<file path="config.mk">
export PLATFORM = asap7
export DESIGN_NAME = lrf_stream_sched_flat
export DESIGN_NICKNAME = d
export VERILOG_FILES = /design/src/rtl/lrf_stream_sched_if.sv /design/src/rtl/lrf_stream_sched.sv /design/src/flat_wrapper.sv
export SDC_FILE = /design/constraint.sdc
export NUM_CORES = 1
export LEC_CHECK = 0
export ABC_CLOCK_PERIOD_IN_PS = 270
export BUFFER_PORTS_ARGS = -buffer_cell BUFx4_ASAP7_75t_R
export CORE_AREA = 1 1 16.9 17.1
export CORNER = BC
export DETAILED_ROUTE_END_ITERATION = 10
export DIE_AREA = 0 0 17.9 18.1
export PLACE_DENSITY = 0.62
export SLEW_MARGIN = 20
export SYNTH_ARGS = -nofsm -noshare
export SYNTH_HDL_FRONTEND = slang
export SYNTH_SLANG_ARGS = --single-unit
export TNS_END_PERCENT = 5
</file>
<file path="constraint.sdc">
# times in ps, capacitances in fF
create_clock -name s_axis_aclk -period 270 [get_ports s_axis_aclk]
set_input_delay 54 -clock s_axis_aclk [delete_from_list [all_inputs] [get_ports s_axis_aclk]]
set_output_delay 54 -clock s_axis_aclk [all_outputs]
set_load 2 [all_outputs]
</file>
<file path="src/rtl/lrf_stream_sched_if.sv">
// Stream and pipeline bundle for the LRF frame sequencer.
// Carries the input AXI-stream, the output AXI-stream and the
// enable-gated pipeline hookup so the controller has one bus port.
interface lrf_stream_sched_if #(
    parameter int WORD_WIDTH = 128
);
    // input stream (frame source -> sequencer)
    logic [WORD_WIDTH-1:0] s_axis_tdata;
    logic                  s_axis_tvalid;
    logic                  s_axis_tlast;
    logic                  s_axis_tready;

    // external enable-gated convolution pipeline
    logic                  pipe_en;
    logic [WORD_WIDTH-1:0] pipe_din;
    logic [WORD_WIDTH-1:0] pipe_dout;

    // output stream (sequencer -> consumer)
    logic [WORD_WIDTH-1:0] m_axis_tdata;
    logic                  m_axis_tvalid;
    logic                  m_axis_tready;
    logic                  m_axis_tlast;
    logic [1:0]            m_axis_tuser;

    // sequencer view
    modport master (
        input  s_axis_tdata, s_axis_tvalid, s_axis_tlast,
        output s_axis_tready,
        output pipe_en, pipe_din,
        input  pipe_dout,
        output m_axis_tdata, m_axis_tvalid, m_axis_tlast, m_axis_tuser,
        input  m_axis_tready
    );

    // environment view (source, pipeline and consumer)
    modport slave (
        output s_axis_tdata, s_axis_tvalid, s_axis_tlast,
        input  s_axis_tready,
        input  pipe_en, pipe_din,
        output pipe_dout,
        input  m_axis_tdata, m_axis_tvalid, m_axis_tlast, m_axis_tuser,
        output m_axis_tready
    );
endinterface

</file>
<file path="src/rtl/lrf_stream_sched.sv">
// Sequencing controller between the frame source and the enable-gated
// Gaussian pipeline. Takes N_PAIRS interleaved old/new frame pairs,
// advances the pipeline only when a beat enters or a drain bubble is
// needed, and tracks each in-flight beat with a tag that travels in
// lockstep with the pipeline so valid/last/frame-select can be rebuilt
// at the pipeline output.
module lrf_stream_sched #(
    parameter int WORD_WIDTH      = 128,
    parameter int WORDS_PER_IMAGE = 16384,
    parameter int N_PAIRS         = 2,
    parameter int PIPE_LAT        = 4
) (
    input  logic                 s_axis_aclk,
    input  logic                 s_axis_areset,
    input  logic                 start,
    lrf_stream_sched_if.master   bus,
    output logic                 busy,
    output logic                 done,
    output logic                 err
);

    // counter widths stay at least one bit so single-beat frames and
    // single-pair runs still elaborate cleanly
    localparam int BEAT_W = (WORDS_PER_IMAGE > 1) ? $clog2(WORDS_PER_IMAGE) : 1;
    localparam int PAIR_W = (N_PAIRS > 1) ? $clog2(N_PAIRS) : 1;
    localparam int OCC_W  = $clog2(PIPE_LAT + 1);

    localparam logic [BEAT_W-1:0] BEAT_MAX = BEAT_W'(WORDS_PER_IMAGE - 1);
    localparam logic [PAIR_W-1:0] PAIR_MAX = PAIR_W'(N_PAIRS - 1);

    typedef enum logic [1:0] {
        ST_IDLE  = 2'd0,
        ST_RUN   = 2'd1,
        ST_DRAIN = 2'd2
    } state_t;

    // one tag per pipeline stage describing the word held there
    typedef struct packed {
        logic vld;
        logic sel;
        logic first;
        logic last;
    } tag_t;

    state_t              state_reg;
    logic [BEAT_W-1:0]   beat_cnt_reg;
    logic [PAIR_W-1:0]   pair_cnt_reg;
    logic                sel_reg;
    logic                busy_reg;
    logic                done_reg;
    logic                err_reg;

    tag_t                tag_reg [PIPE_LAT];
    tag_t                tag_in;
    tag_t                tag_out;

    logic                blocked;
    logic                run_ready;
    logic                in_fire;
    logic                pipe_en;
    logic                frame_end;
    logic                tag_first;
    logic                tag_last;
    logic [OCC_W-1:0]    occ;
    logic [OCC_W-1:0]    occ_next;

    // ------------------------------------------------------------------
    // handshake and pipeline enable
    // ------------------------------------------------------------------
    assign tag_out   = tag_reg[PIPE_LAT-1];

    // the output register is the last pipeline stage; when it holds a
    // beat the consumer has not taken, nothing may move
    assign blocked   = tag_out.vld & ~bus.m_axis_tready;
    assign run_ready = (state_reg == ST_RUN) & ~blocked;
    assign in_fire   = bus.s_axis_tvalid & run_ready;
    assign pipe_en   = ~blocked & (in_fire | ((state_reg == ST_DRAIN) & (occ != '0)));

    assign bus.s_axis_tready = run_ready;
    assign bus.pipe_en       = pipe_en;
    assign bus.pipe_din      = in_fire ? bus.s_axis_tdata : '0;

    // output stream rebuilt from the tag riding alongside the word
    assign bus.m_axis_tdata  = bus.pipe_dout;
    assign bus.m_axis_tvalid = tag_out.vld;
    assign bus.m_axis_tlast  = tag_out.vld & tag_out.last;
    assign bus.m_axis_tuser  = tag_out.vld ? {tag_out.first, tag_out.sel} : 2'b00;

    assign busy = busy_reg;
    assign done = done_reg;
    assign err  = err_reg;

    // ------------------------------------------------------------------
    // tag generation for the beat currently offered
    // ------------------------------------------------------------------
    assign frame_end = (beat_cnt_reg == BEAT_MAX);
    assign tag_first = (beat_cnt_reg == '0);
    assign tag_last  = sel_reg & (pair_cnt_reg == PAIR_MAX) & frame_end;

    // build the entry-0 tag: a real beat on in_fire, an all-zero bubble otherwise
    always_comb begin
        tag_in = '0;
        if (in_fire) begin
            tag_in.vld   = 1'b1;
            tag_in.sel   = sel_reg;
            tag_in.first = tag_first;
            tag_in.last  = tag_last;
        end
    end

    // count occupied stages now and after the pending shift
    always_comb begin
        occ      = '0;
        occ_next = '0;
        for (int i = 0; i < PIPE_LAT; i++) begin
            occ = occ + OCC_W'(tag_reg[i].vld);
        end
        occ_next = occ;
        if (pipe_en) begin
            // modular arithmetic keeps this exact even if the
            // intermediate sum briefly wraps
            occ_next = occ + OCC_W'(tag_in.vld) - OCC_W'(tag_out.vld);
        end
    end

    // ------------------------------------------------------------------
    // tag shift register, advanced in lockstep with the pipeline
    // ------------------------------------------------------------------
    genvar gi;
    generate
        for (gi = 0; gi < PIPE_LAT; gi++) begin : g_tag
            if (gi == 0) begin : g_head
                // stage 0 captures the tag of the word entering the pipeline
                always_ff @(posedge s_axis_aclk or posedge s_axis_areset) begin
                    if (s_axis_areset) begin
                        tag_reg[gi] <= '0;
                    end else if (pipe_en) begin
                        tag_reg[gi] <= tag_in;
                    end
                end
            end else begin : g_body
                // later stages follow the word one pipeline stage down
                always_ff @(posedge s_axis_aclk or posedge s_axis_areset) begin
                    if (s_axis_areset) begin
                        tag_reg[gi] <= '0;
                    end else if (pipe_en) begin
                        tag_reg[gi] <= tag_reg[gi-1];
                    end
                end
            end
        end
    endgenerate

    // ------------------------------------------------------------------
    // run sequencing: state, frame counters and status flags
    // ------------------------------------------------------------------
    // run/drain state machine with counters, done pulse and sticky error
    always_ff @(posedge s_axis_aclk or posedge s_axis_areset) begin
        if (s_axis_areset) begin
            state_reg    <= ST_IDLE;
            beat_cnt_reg <= '0;
            pair_cnt_reg <= '0;
            sel_reg      <= 1'b0;
            busy_reg     <= 1'b0;
            done_reg     <= 1'b0;
            err_reg      <= 1'b0;
        end else begin
            done_reg <= 1'b0;
            case (state_reg)
                ST_IDLE: begin
                    if (start) begin
                        state_reg    <= ST_RUN;
                        beat_cnt_reg <= '0;
                        pair_cnt_reg <= '0;
                        sel_reg      <= 1'b0;
                        err_reg      <= 1'b0;
                        busy_reg     <= 1'b1;
                    end
                end
                ST_RUN: begin
                    if (in_fire) begin
                        // source's tlast must agree with our own frame count
                        if (bus.s_axis_tlast != tag_last) begin
                            err_reg <= 1'b1;
                        end
                        if (frame_end) begin
                            beat_cnt_reg <= '0;
                            sel_reg      <= ~sel_reg;
                            // a pair completes when the new frame ends
                            if (sel_reg) begin
                                pair_cnt_reg <= (pair_cnt_reg == PAIR_MAX) ? '0
                                              : pair_cnt_reg + PAIR_W'(1);
                            end
                        end else begin
                            beat_cnt_reg <= beat_cnt_reg + BEAT_W'(1);
                        end
                        if (tag_last) begin
                            state_reg <= ST_DRAIN;
                        end
                    end
                end
                ST_DRAIN: begin
                    if (occ_next == '0) begin
                        state_reg <= ST_IDLE;
                        busy_reg  <= 1'b0;
                        done_reg  <= 1'b1;
                    end
                end
                default: begin
                    state_reg <= ST_IDLE;
                    busy_reg  <= 1'b0;
                end
            endcase
        end
    end

endmodule

</file>
<file path="src/flat_wrapper.sv">
// flat-port wrapper written by rule: the top's interface ports become plain ports
module lrf_stream_sched_flat 
#(
    parameter int WORD_WIDTH      = 128,
    parameter int WORDS_PER_IMAGE = 16384,
    parameter int N_PAIRS         = 2,
    parameter int PIPE_LAT        = 4
)
  (s_axis_aclk, s_axis_areset, start, busy, done, err, bus_s_axis_tdata, bus_s_axis_tvalid, bus_s_axis_tlast, bus_s_axis_tready, bus_pipe_en, bus_pipe_din, bus_pipe_dout, bus_m_axis_tdata, bus_m_axis_tvalid, bus_m_axis_tlast, bus_m_axis_tuser, bus_m_axis_tready);
  lrf_stream_sched_if #(.WORD_WIDTH(WORD_WIDTH)) bus_i ();
  input  logic s_axis_aclk;
  input  logic s_axis_areset;
  input  logic start;
  output logic busy;
  output logic done;
  output logic err;
  input wire logic [$bits(bus_i.s_axis_tdata)-1:0] bus_s_axis_tdata;
  input wire logic [$bits(bus_i.s_axis_tvalid)-1:0] bus_s_axis_tvalid;
  input wire logic [$bits(bus_i.s_axis_tlast)-1:0] bus_s_axis_tlast;
  output wire logic [$bits(bus_i.s_axis_tready)-1:0] bus_s_axis_tready;
  output wire logic [$bits(bus_i.pipe_en)-1:0] bus_pipe_en;
  output wire logic [$bits(bus_i.pipe_din)-1:0] bus_pipe_din;
  input wire logic [$bits(bus_i.pipe_dout)-1:0] bus_pipe_dout;
  output wire logic [$bits(bus_i.m_axis_tdata)-1:0] bus_m_axis_tdata;
  output wire logic [$bits(bus_i.m_axis_tvalid)-1:0] bus_m_axis_tvalid;
  output wire logic [$bits(bus_i.m_axis_tlast)-1:0] bus_m_axis_tlast;
  output wire logic [$bits(bus_i.m_axis_tuser)-1:0] bus_m_axis_tuser;
  input wire logic [$bits(bus_i.m_axis_tready)-1:0] bus_m_axis_tready;
  assign bus_i.s_axis_tdata = bus_s_axis_tdata;
  assign bus_i.s_axis_tvalid = bus_s_axis_tvalid;
  assign bus_i.s_axis_tlast = bus_s_axis_tlast;
  assign bus_s_axis_tready = bus_i.s_axis_tready;
  assign bus_pipe_en = bus_i.pipe_en;
  assign bus_pipe_din = bus_i.pipe_din;
  assign bus_i.pipe_dout = bus_pipe_dout;
  assign bus_m_axis_tdata = bus_i.m_axis_tdata;
  assign bus_m_axis_tvalid = bus_i.m_axis_tvalid;
  assign bus_m_axis_tlast = bus_i.m_axis_tlast;
  assign bus_m_axis_tuser = bus_i.m_axis_tuser;
  assign bus_i.m_axis_tready = bus_m_axis_tready;
  lrf_stream_sched #(.WORD_WIDTH(WORD_WIDTH), .WORDS_PER_IMAGE(WORDS_PER_IMAGE), .N_PAIRS(N_PAIRS), .PIPE_LAT(PIPE_LAT)) u_core (.s_axis_aclk(s_axis_aclk), .s_axis_areset(s_axis_areset), .start(start), .bus(bus_i), .busy(busy), .done(done), .err(err));
endmodule
</file>
==> run summary, run 1 <==
OUTCOME
--------------------------------------------------------------------------------------------------
Outcome ............................................................................. finished, violations left
Violations in the final reports ..................................................... negative setup slack

FINISH
--------------------------------------------------------------------------------------------------
Max reg flops .......................................................................           14
Final standard cell count with taps included and fillers excluded ...................          754
Antenna cells .......................................................................            0
Net total in the final layout .......................................................          898
Share of cells above drive strength 1 ...............................................       0.7343
Area overhead of the layout relative to synthesis ...................................       58.41%
Layout Utilization ..................................................................       0.3120

CLOCK NETWORK
--------------------------------------------------------------------------------------------------
Clock latency on the worst-skew pair ................................................        42 ps
CTS Hold Buffers Added ..............................................................            0
TritonCTS clock tree ................................................................        built
Clock Sinks .........................................................................           37
Number of levels the H-tree was split into ..........................................            2
Maximum buffer depth of the clock tree ..............................................            2
Clock transition time at the flip-flop clock pins of the worst setup and hold paths .        17 ps
Clk root buf ........................................................................        BUFx4
Number of clock buffers inserted by TritonCTS .......................................            5

CRITICAL PATH
--------------------------------------------------------------------------------------------------
Data arrival, critical path .........................................................       224 ps
Highest cell delay on the worst timing path .........................................        48 ps
Ordered list of cells on the worst path ............................................. OR2x2, AND4x2, BUFx3, BUFx10, AND2x2, BUFx4
CP bufs+invs ........................................................................            3
Required time reported for the critical path endpoint ...............................       216 ps
Dominant delay contributor by cell family on the critical path ...................... simple AND/OR/NAND/NOR gates
Worst-path cell with the longest stage delay ........................................  DFFASRHQNx1
Type of the worst setup path ........................................................   reg -> out
Critical path startpoint category ...................................................    flip-flop
Maximum fanout count along the critical path ........................................           33
Endpoint class of the critical path .................................................   output pin

SYNTH
--------------------------------------------------------------------------------------------------
Area share of the leading cell type in the synthesized netlist ......................       0.2825
Share of flip-flops with an asynchronous set or reset after synthesis ...............        1.000
Cell types with the largest area share after synthesis .............................. DFFASRHQNx1 28%, AND2x2 25%, BUFx2 21%
Post-synthesis instance area ........................................................    49.65 µm²
Synthesis warning total .............................................................            1
Avg Inst Size Synth .................................................................   0.1101 µm²
Number of distinct library cells after synthesis ....................................           34
Syn Inst Count ......................................................................          451
Cell type with the highest aggregate area in the netlist ............................  DFFASRHQNx1
Leading cell type by number of instances after synthesis ............................        BUFx2
Register bit count reported by yosys ................................................           37
Most common flop cell mapped by yosys ...............................................  DFFASRHQNx1
Sequential area share after synthesis ...............................................       0.2825
Commonest cells in the netlist ...................................................... 143 x BUFx2, 141 x AND2x2, 37 x DFFASRHQNx1

PWR
--------------------------------------------------------------------------------------------------
Power density over cell area ........................................................ 10450 nW/µm²
Share of total power in combinational logic .........................................        0.477
Fraction of power consumed by the clock network .....................................        0.207
Cell internal pwr ...................................................................     562.9 µW
Switching power .....................................................................     258.5 µW
Part of the total power dissipated in sequential elements ...........................        0.316
Peak supply drop ....................................................................      4472 µV
Leak pwr ............................................................................   0.05731 µW
Proportion of total power due to net switching ......................................       0.3147

TIMING
--------------------------------------------------------------------------------------------------
Pin slew with the least headroom to its limit .......................................     89.65 ps
Final setup vio count ...............................................................           89
Final total negative setup slack ....................................................    -369.9 ps
Setup repair after global routing missed its margin .................................          yes
Count of pins over their slew limit .................................................            0
Final Worst Setup Slack .............................................................    -7.983 ps
Final worst path period share .......................................................        1.030
Maximum frequency from static timing analysis .......................................    3.597 GHz
Final number of hold-violating endpoints ............................................            0
Post-layout min period ..............................................................     278.0 ps
Worst Skew ..........................................................................     2.480 ps
Worst hold slack ....................................................................     32.41 ps
Relative max-transition margin ......................................................       0.7198

DRT
--------------------------------------------------------------------------------------------------
Average detailed-routed wire length per instance ....................................     2.805 µm
Mean number of vias per cell ........................................................        6.099
Drc violations ......................................................................            0
Number of iterations in the first detailed-routing pass .............................            3
Remaining antenna violation count after routing .....................................            0
Drt total wl ........................................................................      2115 µm
Vias post-DR ........................................................................         4599
Detailed router's first-iteration violation count ...................................           64

FLOORPLAN
--------------------------------------------------------------------------------------------------
Chip Height .........................................................................     18.10 µm
Starting density of the core ........................................................       0.1970
Overall die area ....................................................................    324.0 µm²
Site Rows ...........................................................................           59
Die width ...........................................................................     17.90 µm
IO Pins .............................................................................          527
Core Region .........................................................................    252.0 µm²

FLOW RUN
--------------------------------------------------------------------------------------------------
Maxcap violations ...................................................................            0

PLACE
--------------------------------------------------------------------------------------------------
Half-perimeter wire length after placement ..........................................      1796 µm
Final weighted congestion in routability-driven placement ...........................       0.5848
Number of buffers inserted by port buffering ........................................          270
Number of placed instances, taps included ...........................................          733

GRT
--------------------------------------------------------------------------------------------------
Total routing usage reported by global routing ......................................      0.07328
Via count of the first global-routing pass ..........................................         4348
Residual overflow from global routing ...............................................            0
Wire length of the first global-routing pass ........................................      2822 µm
Pin count of the biggest net entering global routing ................................           55

MIN PATH
--------------------------------------------------------------------------------------------------
Min-delay worst type ................................................................    in -> reg

==> worst paths after layout <==
kind                                                           start  slack, ps                            endpoint  depth (start not counted)
worst min register to register         u_core.tag_reg[8]$_DFFE_PP0P_         37       u_core.tag_reg[4]$_DFFE_PP0P_                          1
worst min-delay path                               bus_s_axis_tvalid         32              u_core.err$_DFFE_PP0P_                          2
worst max-delay path            u_core.bus.m_axis_tvalid$_DFFE_PP0P_         -8                    bus_pipe_din[60]                          6
max in group asynchronous                              s_axis_areset        204               u_core.done$_DFF_PP0_                          3
min in group asynchronous                              s_axis_areset         42      u_core.tag_reg[12]$_DFFE_PP0P_                          3
worst max register to register  u_core.bus.m_axis_tvalid$_DFFE_PP0P_         39  u_core.beat_cnt_reg[7]$_DFFE_PP0P_                          8
==> cell families (layout without fill, tap and decap cells) <==
logic type	Yosys count	after routing	share of synthesized area
compound gates	42	42	0.09310
buf+inv	168	317	0.2455
xor+xnor	5	5	0.01615
fa+ha+maj	1	1	0.004112
other cells	1	37	0.0008811
flops	37	37	0.2825
simple gates	197	197	0.3577
==> cell type report <==
| class | instances | area (µm²) |
|---|---|---|
| clock inverter | 1 | 0.08748 |
| timing repair buffer | 293 | 31.67 |
| tie | 37 | 1.618 |
| clock buffer | 7 | 0.9769 |
| fill | 1154 | 173.4 |
| sequential | 37 | 14.03 |
| inverter | 16 | 0.7436 |
| tap | 118 | 3.441 |
| multi-input combinational | 245 | 26.08 |
==> routing by layer <==
metal / part of all wire / vias to the layer above / GRT usage / wire [µm]
M3: 0.35 / 373 / 0.1073 / 738
M5: 0.13 / 132 / 0.05340 / 279
M2: 0.34 / 2172 / 0.1493 / 711
M6: 0.050 / 12 / 0.03767 / 105
M1: - / 1621 / - / -
M4: 0.13 / 289 / 0.03806 / 280
M7: 0.00047 / - / 0 / 1
==> timing repair <==
action | 4_1_cts | 5_1_grt
setup buffers | 3 | 7
pin swaps | 2 | 37
resized for setup | 10 | 101
cloned | 1 | 3
setup endpoints to repair | 127 | 116
==> through the flow <==
step                power, µW  area [µm²]  setup slack [ps]
floorplan               510.4       51.22             27.66
global placement        622.7       71.84             11.23
detailed placement      623.8       71.84             10.85
CTS                     798.0       73.77            -6.902
global route            850.2       78.64            -12.04
finish                  821.5       78.64            -7.983
==> cell usage in the layout (no fill, tap or decap), types with 4 or more instances in the layout <==
cell type,count
AND2x2,95
AND2x4,47
AND3x1,10
AND4x1,5
AO21x1,9
AO32x1,4
AOI21x1,11
BUFx3,14
BUFx4,251
BUFx6f,28
DFFASRHQNx1,37
INVx1,13
NAND2x1,6
NOR2x1,6
OA21x2,4
OAI21x1,10
OR2x2,5
OR3x1,9
OR4x1,5
TIEHIx1,37
XOR2x2,4
==> power by group through the flow <==
stage / combinational, µW / sequential [µW] / clock [µW]
finish: 392 / 260 / 170
global placement: 358 / 265 / 0
detailed placement: 359 / 265 / 0
floorplan: 251 / 260 / 0
CTS: 365 / 260 / 172
global route: 409 / 264 / 177
Power figures use the tool's default switching activity.
==> inputs of run 2 (changes only) <==
TNS_END_PERCENT = default   (was 5)
==> run summary, run 2 (same netlist as run 1, synthesis figures left out) <==
OUTCOME
--------------------------------------------------------------------------------------------------
Outcome ............................................................................. finished, violations left
Violations in the final reports ..................................................... negative setup slack

TIMING
--------------------------------------------------------------------------------------------------
Worst Skew ..........................................................................     2.483 ps
Worst hold slack ....................................................................     32.49 ps
Setup repair after global routing missed its margin .................................          yes
Count of pins over their slew limit .................................................            0
Final worst path period share .......................................................        1.015
Final Worst Setup Slack .............................................................    -4.035 ps
Pin slew with the least headroom to its limit .......................................     89.80 ps
Final setup vio count ...............................................................           20
Post-layout min period ..............................................................     274.0 ps
Maximum frequency from static timing analysis .......................................    3.649 GHz
Final number of hold-violating endpoints ............................................            0
Relative max-transition margin ......................................................       0.7194

CRITICAL PATH
--------------------------------------------------------------------------------------------------
Maximum fanout count along the critical path ........................................           33
Required time reported for the critical path endpoint ...............................       216 ps
Data arrival, critical path .........................................................       220 ps
Critical path startpoint category ...................................................    flip-flop
Endpoint class of the critical path .................................................   output pin
Start of the worst register-to-register path ........................................ u_core.bus.m_axis_tvalid$_DFFE_PP0P_
Type of the worst setup path ........................................................   reg -> out
Path depth of the worst reg2reg path ................................................            7
Setup slack, reg-to-reg .............................................................        43 ps
R2R Path End ........................................................................ u_core.beat_cnt_reg[7]$_DFFE_PP0P_

DRT
--------------------------------------------------------------------------------------------------
Number of iterations in the first detailed-routing pass .............................            3
Drc violations ......................................................................            0
Drt total wl ........................................................................      2112 µm
Detailed router's first-iteration violation count ...................................           67
Vias post-DR ........................................................................         4563
Mean number of vias per cell ........................................................        6.068
Remaining antenna violation count after routing .....................................            0
Average detailed-routed wire length per instance ....................................     2.809 µm

GRT
--------------------------------------------------------------------------------------------------
Residual overflow from global routing ...............................................            0
Total routing usage reported by global routing ......................................      0.07347
Via count of the first global-routing pass ..........................................         4364
Wire length of the first global-routing pass ........................................      2829 µm
Pin count of the biggest net entering global routing ................................           38

PLACE
--------------------------------------------------------------------------------------------------
Number of buffers inserted by port buffering ........................................          270
Placement Cell Area .................................................................    71.84 µm²
Number of placed instances, taps included ...........................................          733
Half-perimeter wire length after placement ..........................................      1796 µm
Final weighted congestion in routability-driven placement ...........................       0.5848

FLOORPLAN
--------------------------------------------------------------------------------------------------
Core Region .........................................................................    252.0 µm²
IO Pins .............................................................................          527
Site Rows ...........................................................................           59
Overall die area ....................................................................    324.0 µm²
Die width ...........................................................................     17.90 µm
Starting density of the core ........................................................       0.1970
Chip Height .........................................................................     18.10 µm

MIN PATH
--------------------------------------------------------------------------------------------------
Number of stages on the worst hold path .............................................            2
Hold path start ..................................................................... bus_s_axis_tvalid
Min-delay worst type ................................................................    in -> reg
Worst Hold End ...................................................................... u_core.err$_DFFE_PP0P_

CLOCK NETWORK
--------------------------------------------------------------------------------------------------
Clock transition time at the flip-flop clock pins of the worst setup and hold paths .        17 ps
Number of clock buffers inserted by TritonCTS .......................................            5
CTS Hold Buffers Added ..............................................................            0
Number of levels the H-tree was split into ..........................................            2
Clock Sinks .........................................................................           37
Clock latency on the worst-skew pair ................................................        42 ps
Maximum buffer depth of the clock tree ..............................................            2
Clk root buf ........................................................................        BUFx4
TritonCTS clock tree ................................................................        built

FINISH
--------------------------------------------------------------------------------------------------
Area of the multi-input gates .......................................................    25.03 µm²
Antenna cells .......................................................................            0
Fin area ............................................................................    76.91 µm²
Max reg flops .......................................................................           14
Net total in the final layout .......................................................          896
Filler cells ........................................................................         1167
Most frequent cells in the layout ................................................... 264 x BUFx4, 113 x AND2x2, 37 x DFFASRHQNx1, 37 x TIEHIx1, 29 x AND2x4
Share of cells above drive strength 1 ...............................................       0.7334
Area overhead of the layout relative to synthesis ...................................       54.92%
Final standard cell count with taps included and fillers excluded ...................          752
Commonest non-fill, non-tap cell in the layout ......................................        BUFx4
Flip-flop and latch area ............................................................    14.03 µm²

FLOW RUN
--------------------------------------------------------------------------------------------------
Maxcap violations ...................................................................            0

PWR
--------------------------------------------------------------------------------------------------
Cell internal pwr ...................................................................     557.7 µW
Share of total power in combinational logic .........................................        0.472
Power density over cell area ........................................................ 10580 nW/µm²
Leak pwr ............................................................................   0.05460 µW
Peak supply drop ....................................................................      4471 µV
Fraction of power consumed by the clock network .....................................        0.209
Proportion of total power due to net switching ......................................       0.3143
Overall power .......................................................................     813.4 µW
Part of the total power dissipated in sequential elements ...........................        0.319
Switching power .....................................................................     255.6 µW

run 2: cell count changes in the layout (fill, tap and decap cells not counted), sizes merged:
cell / change
BUF: -2
run 2: worst max-delay path, stage by stage (launching register included):
cell         delay [ps]
DFFASRHQNx1          45
OR2x2                19
AND4x2               30
BUFx3                17
BUFx12f              15
AND2x2               21
BUFx4                18
run 2: through the flow:
stage / worst slack (ps) / utilization / setup TNS, ps
CTS: -6.883 / 0.2943 / -208.3
detailed placement: 10.85 / 0.2850 / 0
floorplan: 27.66 / - / 0
global route: -9.483 / 0.3051 / -560.8
finish: -4.035 / 0.3051 / -41.75
global placement: 11.23 / 0.2850 / 0
run 2: layer usage:
| layer | vias to the layer above | GRT usage | wire length, µm |
|---|---|---|---|
| M7 | - | 0 | 1 |
| M4 | 283 | 0.03782 | 278 |
| M1 | 1617 | - | - |
| M2 | 2135 | 0.1496 | 715 |
| M5 | 132 | 0.05327 | 278 |
| M3 | 384 | 0.1081 | 733 |
| M6 | 12 | 0.03767 | 105 |
run 2: final cells by class:
| type | count | share of cell area |
|---|---|---|
| tie cells | 37 | 0.02104 |
| clock buffers | 7 | 0.01270 |
| flip-flops and latches | 37 | 0.1824 |
| inverters | 16 | 0.009668 |
| repair buffers | 291 | 0.4028 |
| multi-input cells | 245 | 0.3255 |
| well taps | 118 | 0.04474 |
| clock inverters | 1 | 0.001137 |
run 2: worst max path at each step:
stage,from,endpoint,slack [ps],cells after the start
after floorplan,u_core.bus.m_axis_tvalid$_DFFE_PP0P_,bus_pipe_din[100],28,7
after global placement,bus_m_axis_tready,bus_pipe_din[9],11,6
after detailed placement,bus_m_axis_tready,bus_pipe_din[9],11,6
after CTS,u_core.bus.m_axis_tvalid$_DFFE_PP0P_,bus_pipe_din[9],-7,6
after global routing,u_core.bus.m_axis_tvalid$_DFFE_PP0P_,bus_pipe_din[65],-9,6
final,u_core.bus.m_axis_tvalid$_DFFE_PP0P_,bus_pipe_din[65],-4,6
run 2: repair_timing:
action / 4_1_cts / 5_1_grt
pin swaps: 3 / 27
gates cloned: 2 / 3
setup buffers: 4 / 3
endpoints found under the setup margin: 127 / 116
gates resized for setup: 14 / 56
run 2: power groups by stage:
stage	combinational [µW]	clock, µW	sequential, µW
after floorplan	251	0	260
after global placement	358	0	265
after detailed placement	359	0	265
after CTS	368	172	260
after global routing	401	177	264
final	384	170	260
==> inputs of run 3 (changes only) <==
CAP_MARGIN = 0   (was default)
RECOVER_POWER = 25   (was default)
==> run summary, run 3 (same netlist as run 1, synthesis figures left out) <==
FINISH
--------------------------------------------------------------------------------------------------
Max reg flops .......................................................................           14
Share of cells above drive strength 1 ...............................................       0.7334
Most frequent cells in the layout ................................................... 264 x BUFx4, 113 x AND2x2, 37 x DFFASRHQNx1, 37 x TIEHIx1, 29 x AND2x4
Commonest non-fill, non-tap cell in the layout ......................................        BUFx4
Filler cells ........................................................................         1167
Area overhead of the layout relative to synthesis ...................................       54.89%
Final standard cell count with taps included and fillers excluded ...................          752
Antenna cells .......................................................................            0
Net total in the final layout .......................................................          896

CRITICAL PATH
--------------------------------------------------------------------------------------------------
Ordered list of cells on the worst path ............................................. OR2x2, AND4x2, BUFx3, BUFx12f, AND2x2, BUFx4
Type of the worst setup path ........................................................   reg -> out
Required time reported for the critical path endpoint ...............................       216 ps
Critical path startpoint category ...................................................    flip-flop
Data arrival, critical path .........................................................       220 ps
Highest cell delay on the worst timing path .........................................        45 ps
Launch point of the worst path ...................................................... u_core.bus.m_axis_tvalid$_DFFE_PP0P_
CP bufs+invs ........................................................................            3
Worst setup path endpoint ........................................................... bus_pipe_din[65]
R2R Path End ........................................................................ u_core.beat_cnt_reg[7]$_DFFE_PP0P_
Start of the worst register-to-register path ........................................ u_core.bus.m_axis_tvalid$_DFFE_PP0P_
Maximum fanout count along the critical path ........................................           33
Endpoint class of the critical path .................................................   output pin
Number of logic stages on the critical path including buffering .....................            6
Worst-path cell with the longest stage delay ........................................  DFFASRHQNx1
Setup slack, reg-to-reg .............................................................        43 ps
Dominant delay contributor by cell family on the critical path ...................... simple AND/OR/NAND/NOR gates
Path depth of the worst reg2reg path ................................................            7

PWR
--------------------------------------------------------------------------------------------------
Leak pwr ............................................................................   0.05458 µW
Switching power .....................................................................     255.6 µW
Fraction of power consumed by the clock network .....................................        0.209
Peak supply drop ....................................................................      4472 µV
Cell internal pwr ...................................................................     557.7 µW
Power density over cell area ........................................................ 10580 nW/µm²
Share of total power in combinational logic .........................................        0.471
Proportion of total power due to net switching ......................................       0.3143
Part of the total power dissipated in sequential elements ...........................        0.319

TIMING
--------------------------------------------------------------------------------------------------
Worst hold slack ....................................................................     32.49 ps
Setup repair after global routing missed its margin .................................          yes
Count of pins over their slew limit .................................................            0
Final Worst Setup Slack .............................................................    -4.035 ps
Worst Skew ..........................................................................     2.483 ps
Maximum frequency from static timing analysis .......................................    3.649 GHz
Pin slew with the least headroom to its limit .......................................     123.9 ps
Final number of hold-violating endpoints ............................................            0
Relative max-transition margin ......................................................       0.6129
Final worst path period share .......................................................        1.015
Post-layout min period ..............................................................     274.0 ps
Final setup vio count ...............................................................           20

OUTCOME
--------------------------------------------------------------------------------------------------
Violations in the final reports ..................................................... negative setup slack
Outcome ............................................................................. finished, violations left

FLOORPLAN
--------------------------------------------------------------------------------------------------
Overall die area ....................................................................    324.0 µm²
Starting density of the core ........................................................       0.1970
Site Rows ...........................................................................           59
IO Pins .............................................................................          527
Core Region .........................................................................    252.0 µm²
Die width ...........................................................................     17.90 µm
Chip Height .........................................................................     18.10 µm

GRT
--------------------------------------------------------------------------------------------------
Pin count of the biggest net entering global routing ................................           38
Residual overflow from global routing ...............................................            0
Wire length of the first global-routing pass ........................................      2829 µm
Total routing usage reported by global routing ......................................      0.07347
Via count of the first global-routing pass ..........................................         4364

DRT
--------------------------------------------------------------------------------------------------
Drc violations ......................................................................            0
Average detailed-routed wire length per instance ....................................     2.809 µm
Routed wire length on M4 ............................................................       278 µm
Wire length on M3 ...................................................................       733 µm
M2 WL ...............................................................................       715 µm
Remaining antenna violation count after routing .....................................            0
Vias post-DR ........................................................................         4563
Number of iterations in the first detailed-routing pass .............................            3
Uppermost layer routed ..............................................................           M7
Mean number of vias per cell ........................................................        6.068
Detailed router's first-iteration violation count ...................................           67
Drt total wl ........................................................................      2112 µm

PLACE
--------------------------------------------------------------------------------------------------
Final weighted congestion in routability-driven placement ...........................       0.5848
Worst setup timing slack at the placement stage .....................................     10.85 ps
Half-perimeter wire length after placement ..........................................      1796 µm
Number of placed instances, taps included ...........................................          733
Number of buffers inserted by port buffering ........................................          270

FLOW RUN
--------------------------------------------------------------------------------------------------
Maxcap violations ...................................................................            0

CLOCK NETWORK
--------------------------------------------------------------------------------------------------
Clock Sinks .........................................................................           37
Clock latency on the worst-skew pair ................................................        42 ps
Number of levels the H-tree was split into ..........................................            2
Clock transition time at the flip-flop clock pins of the worst setup and hold paths .        17 ps
Maximum buffer depth of the clock tree ..............................................            2
TritonCTS clock tree ................................................................        built
Number of clock buffers inserted by TritonCTS .......................................            5
Clk root buf ........................................................................        BUFx4

MIN PATH
--------------------------------------------------------------------------------------------------
Min-delay worst type ................................................................    in -> reg

==> run 3: layout make-up <==
| cell class | count | area [µm²] | share of cell area |
|---|---|---|---|
| Sequential cell | 37 | 14.03 | 0.1824 |
| Tap cell | 118 | 3.441 | 0.04475 |
| Tie cell | 37 | 1.618 | 0.02105 |
| Timing Repair Buffer | 291 | 30.97 | 0.4027 |
| Clock buffer | 7 | 0.9769 | 0.01270 |
| Clock inverter | 1 | 0.08748 | 0.001138 |
| Inverter | 16 | 0.7436 | 0.009670 |
| Multi-Input combinational cell | 245 | 25.03 | 0.3256 |
==> run 3: repair_timing <==
| action | in CTS | in global routing |
|---|---|---|
| setup buffers | 4 | 3 |
| hold buffers | 0 | 0 |
| endpoints found under the setup margin | 127 | 116 |
| cloned | 2 | 3 |
| gates resized for setup | 14 | 56 |
| pin swaps | 3 | 27 |
==> run 3: metrics by stage <==
| stage | util | power, µW | cell area (µm²) | setup TNS [ps] |
|---|---|---|---|---|
| after CTS | 0.2943 | 800.4 | 74.17 | -208.3 |
| after global placement | 0.2850 | 622.7 | 71.84 | 0 |
| after global routing | 0.3051 | 842.0 | 76.89 | -560.8 |
| after detailed placement | 0.2850 | 623.8 | 71.84 | 0 |
| final | 0.3051 | 813.4 | 76.89 | -41.75 |
| after floorplan | - | 510.4 | 51.22 | 0 |
==> run 3: worst min path at each step <==
stage                                  start                             to  cells past startpoint
2_1_floorplan  u_core.tag_reg[4]$_DFFE_PP0P_  u_core.tag_out[0]$_DFFE_PP0P_                      1
3_3_place_gp   u_core.tag_reg[8]$_DFFE_PP0P_  u_core.tag_reg[4]$_DFFE_PP0P_                      1
3_5_place_dp   u_core.tag_reg[4]$_DFFE_PP0P_  u_core.tag_out[0]$_DFFE_PP0P_                      1
4_1_cts                    bus_s_axis_tvalid         u_core.err$_DFFE_PP0P_                      2
5_1_grt                    bus_s_axis_tvalid         u_core.err$_DFFE_PP0P_                      2
6_report                   bus_s_axis_tvalid         u_core.err$_DFFE_PP0P_                      2
==> run 3: power groups by stage <==
stage                     clock [µW]  sequential, µW  combinational [µW]
after floorplan                    0             260                 251
after global placement             0             265                 358
after detailed placement           0             265                 359
after CTS                        172             260                 368
after global routing             177             264                 401
final                            170             260                 383
==> run 3: worst register-to-register path: stages, from the launching register on <==
cell	delay [ps]
DFFASRHQNx1	45
BUFx3	18
BUFx3	20
NOR2x2	12
OR4x1	31
AO21x1	38
XOR2x2	37
AND2x2	14
==> run 3: metal layers <==
metal / GRT usage / vias to the layer above
M1: - / 1617
M2: 0.1496 / 2135
M3: 0.1081 / 384
M4: 0.03782 / 283
M5: 0.05327 / 132
M6: 0.03767 / 12
M7: 0 / -
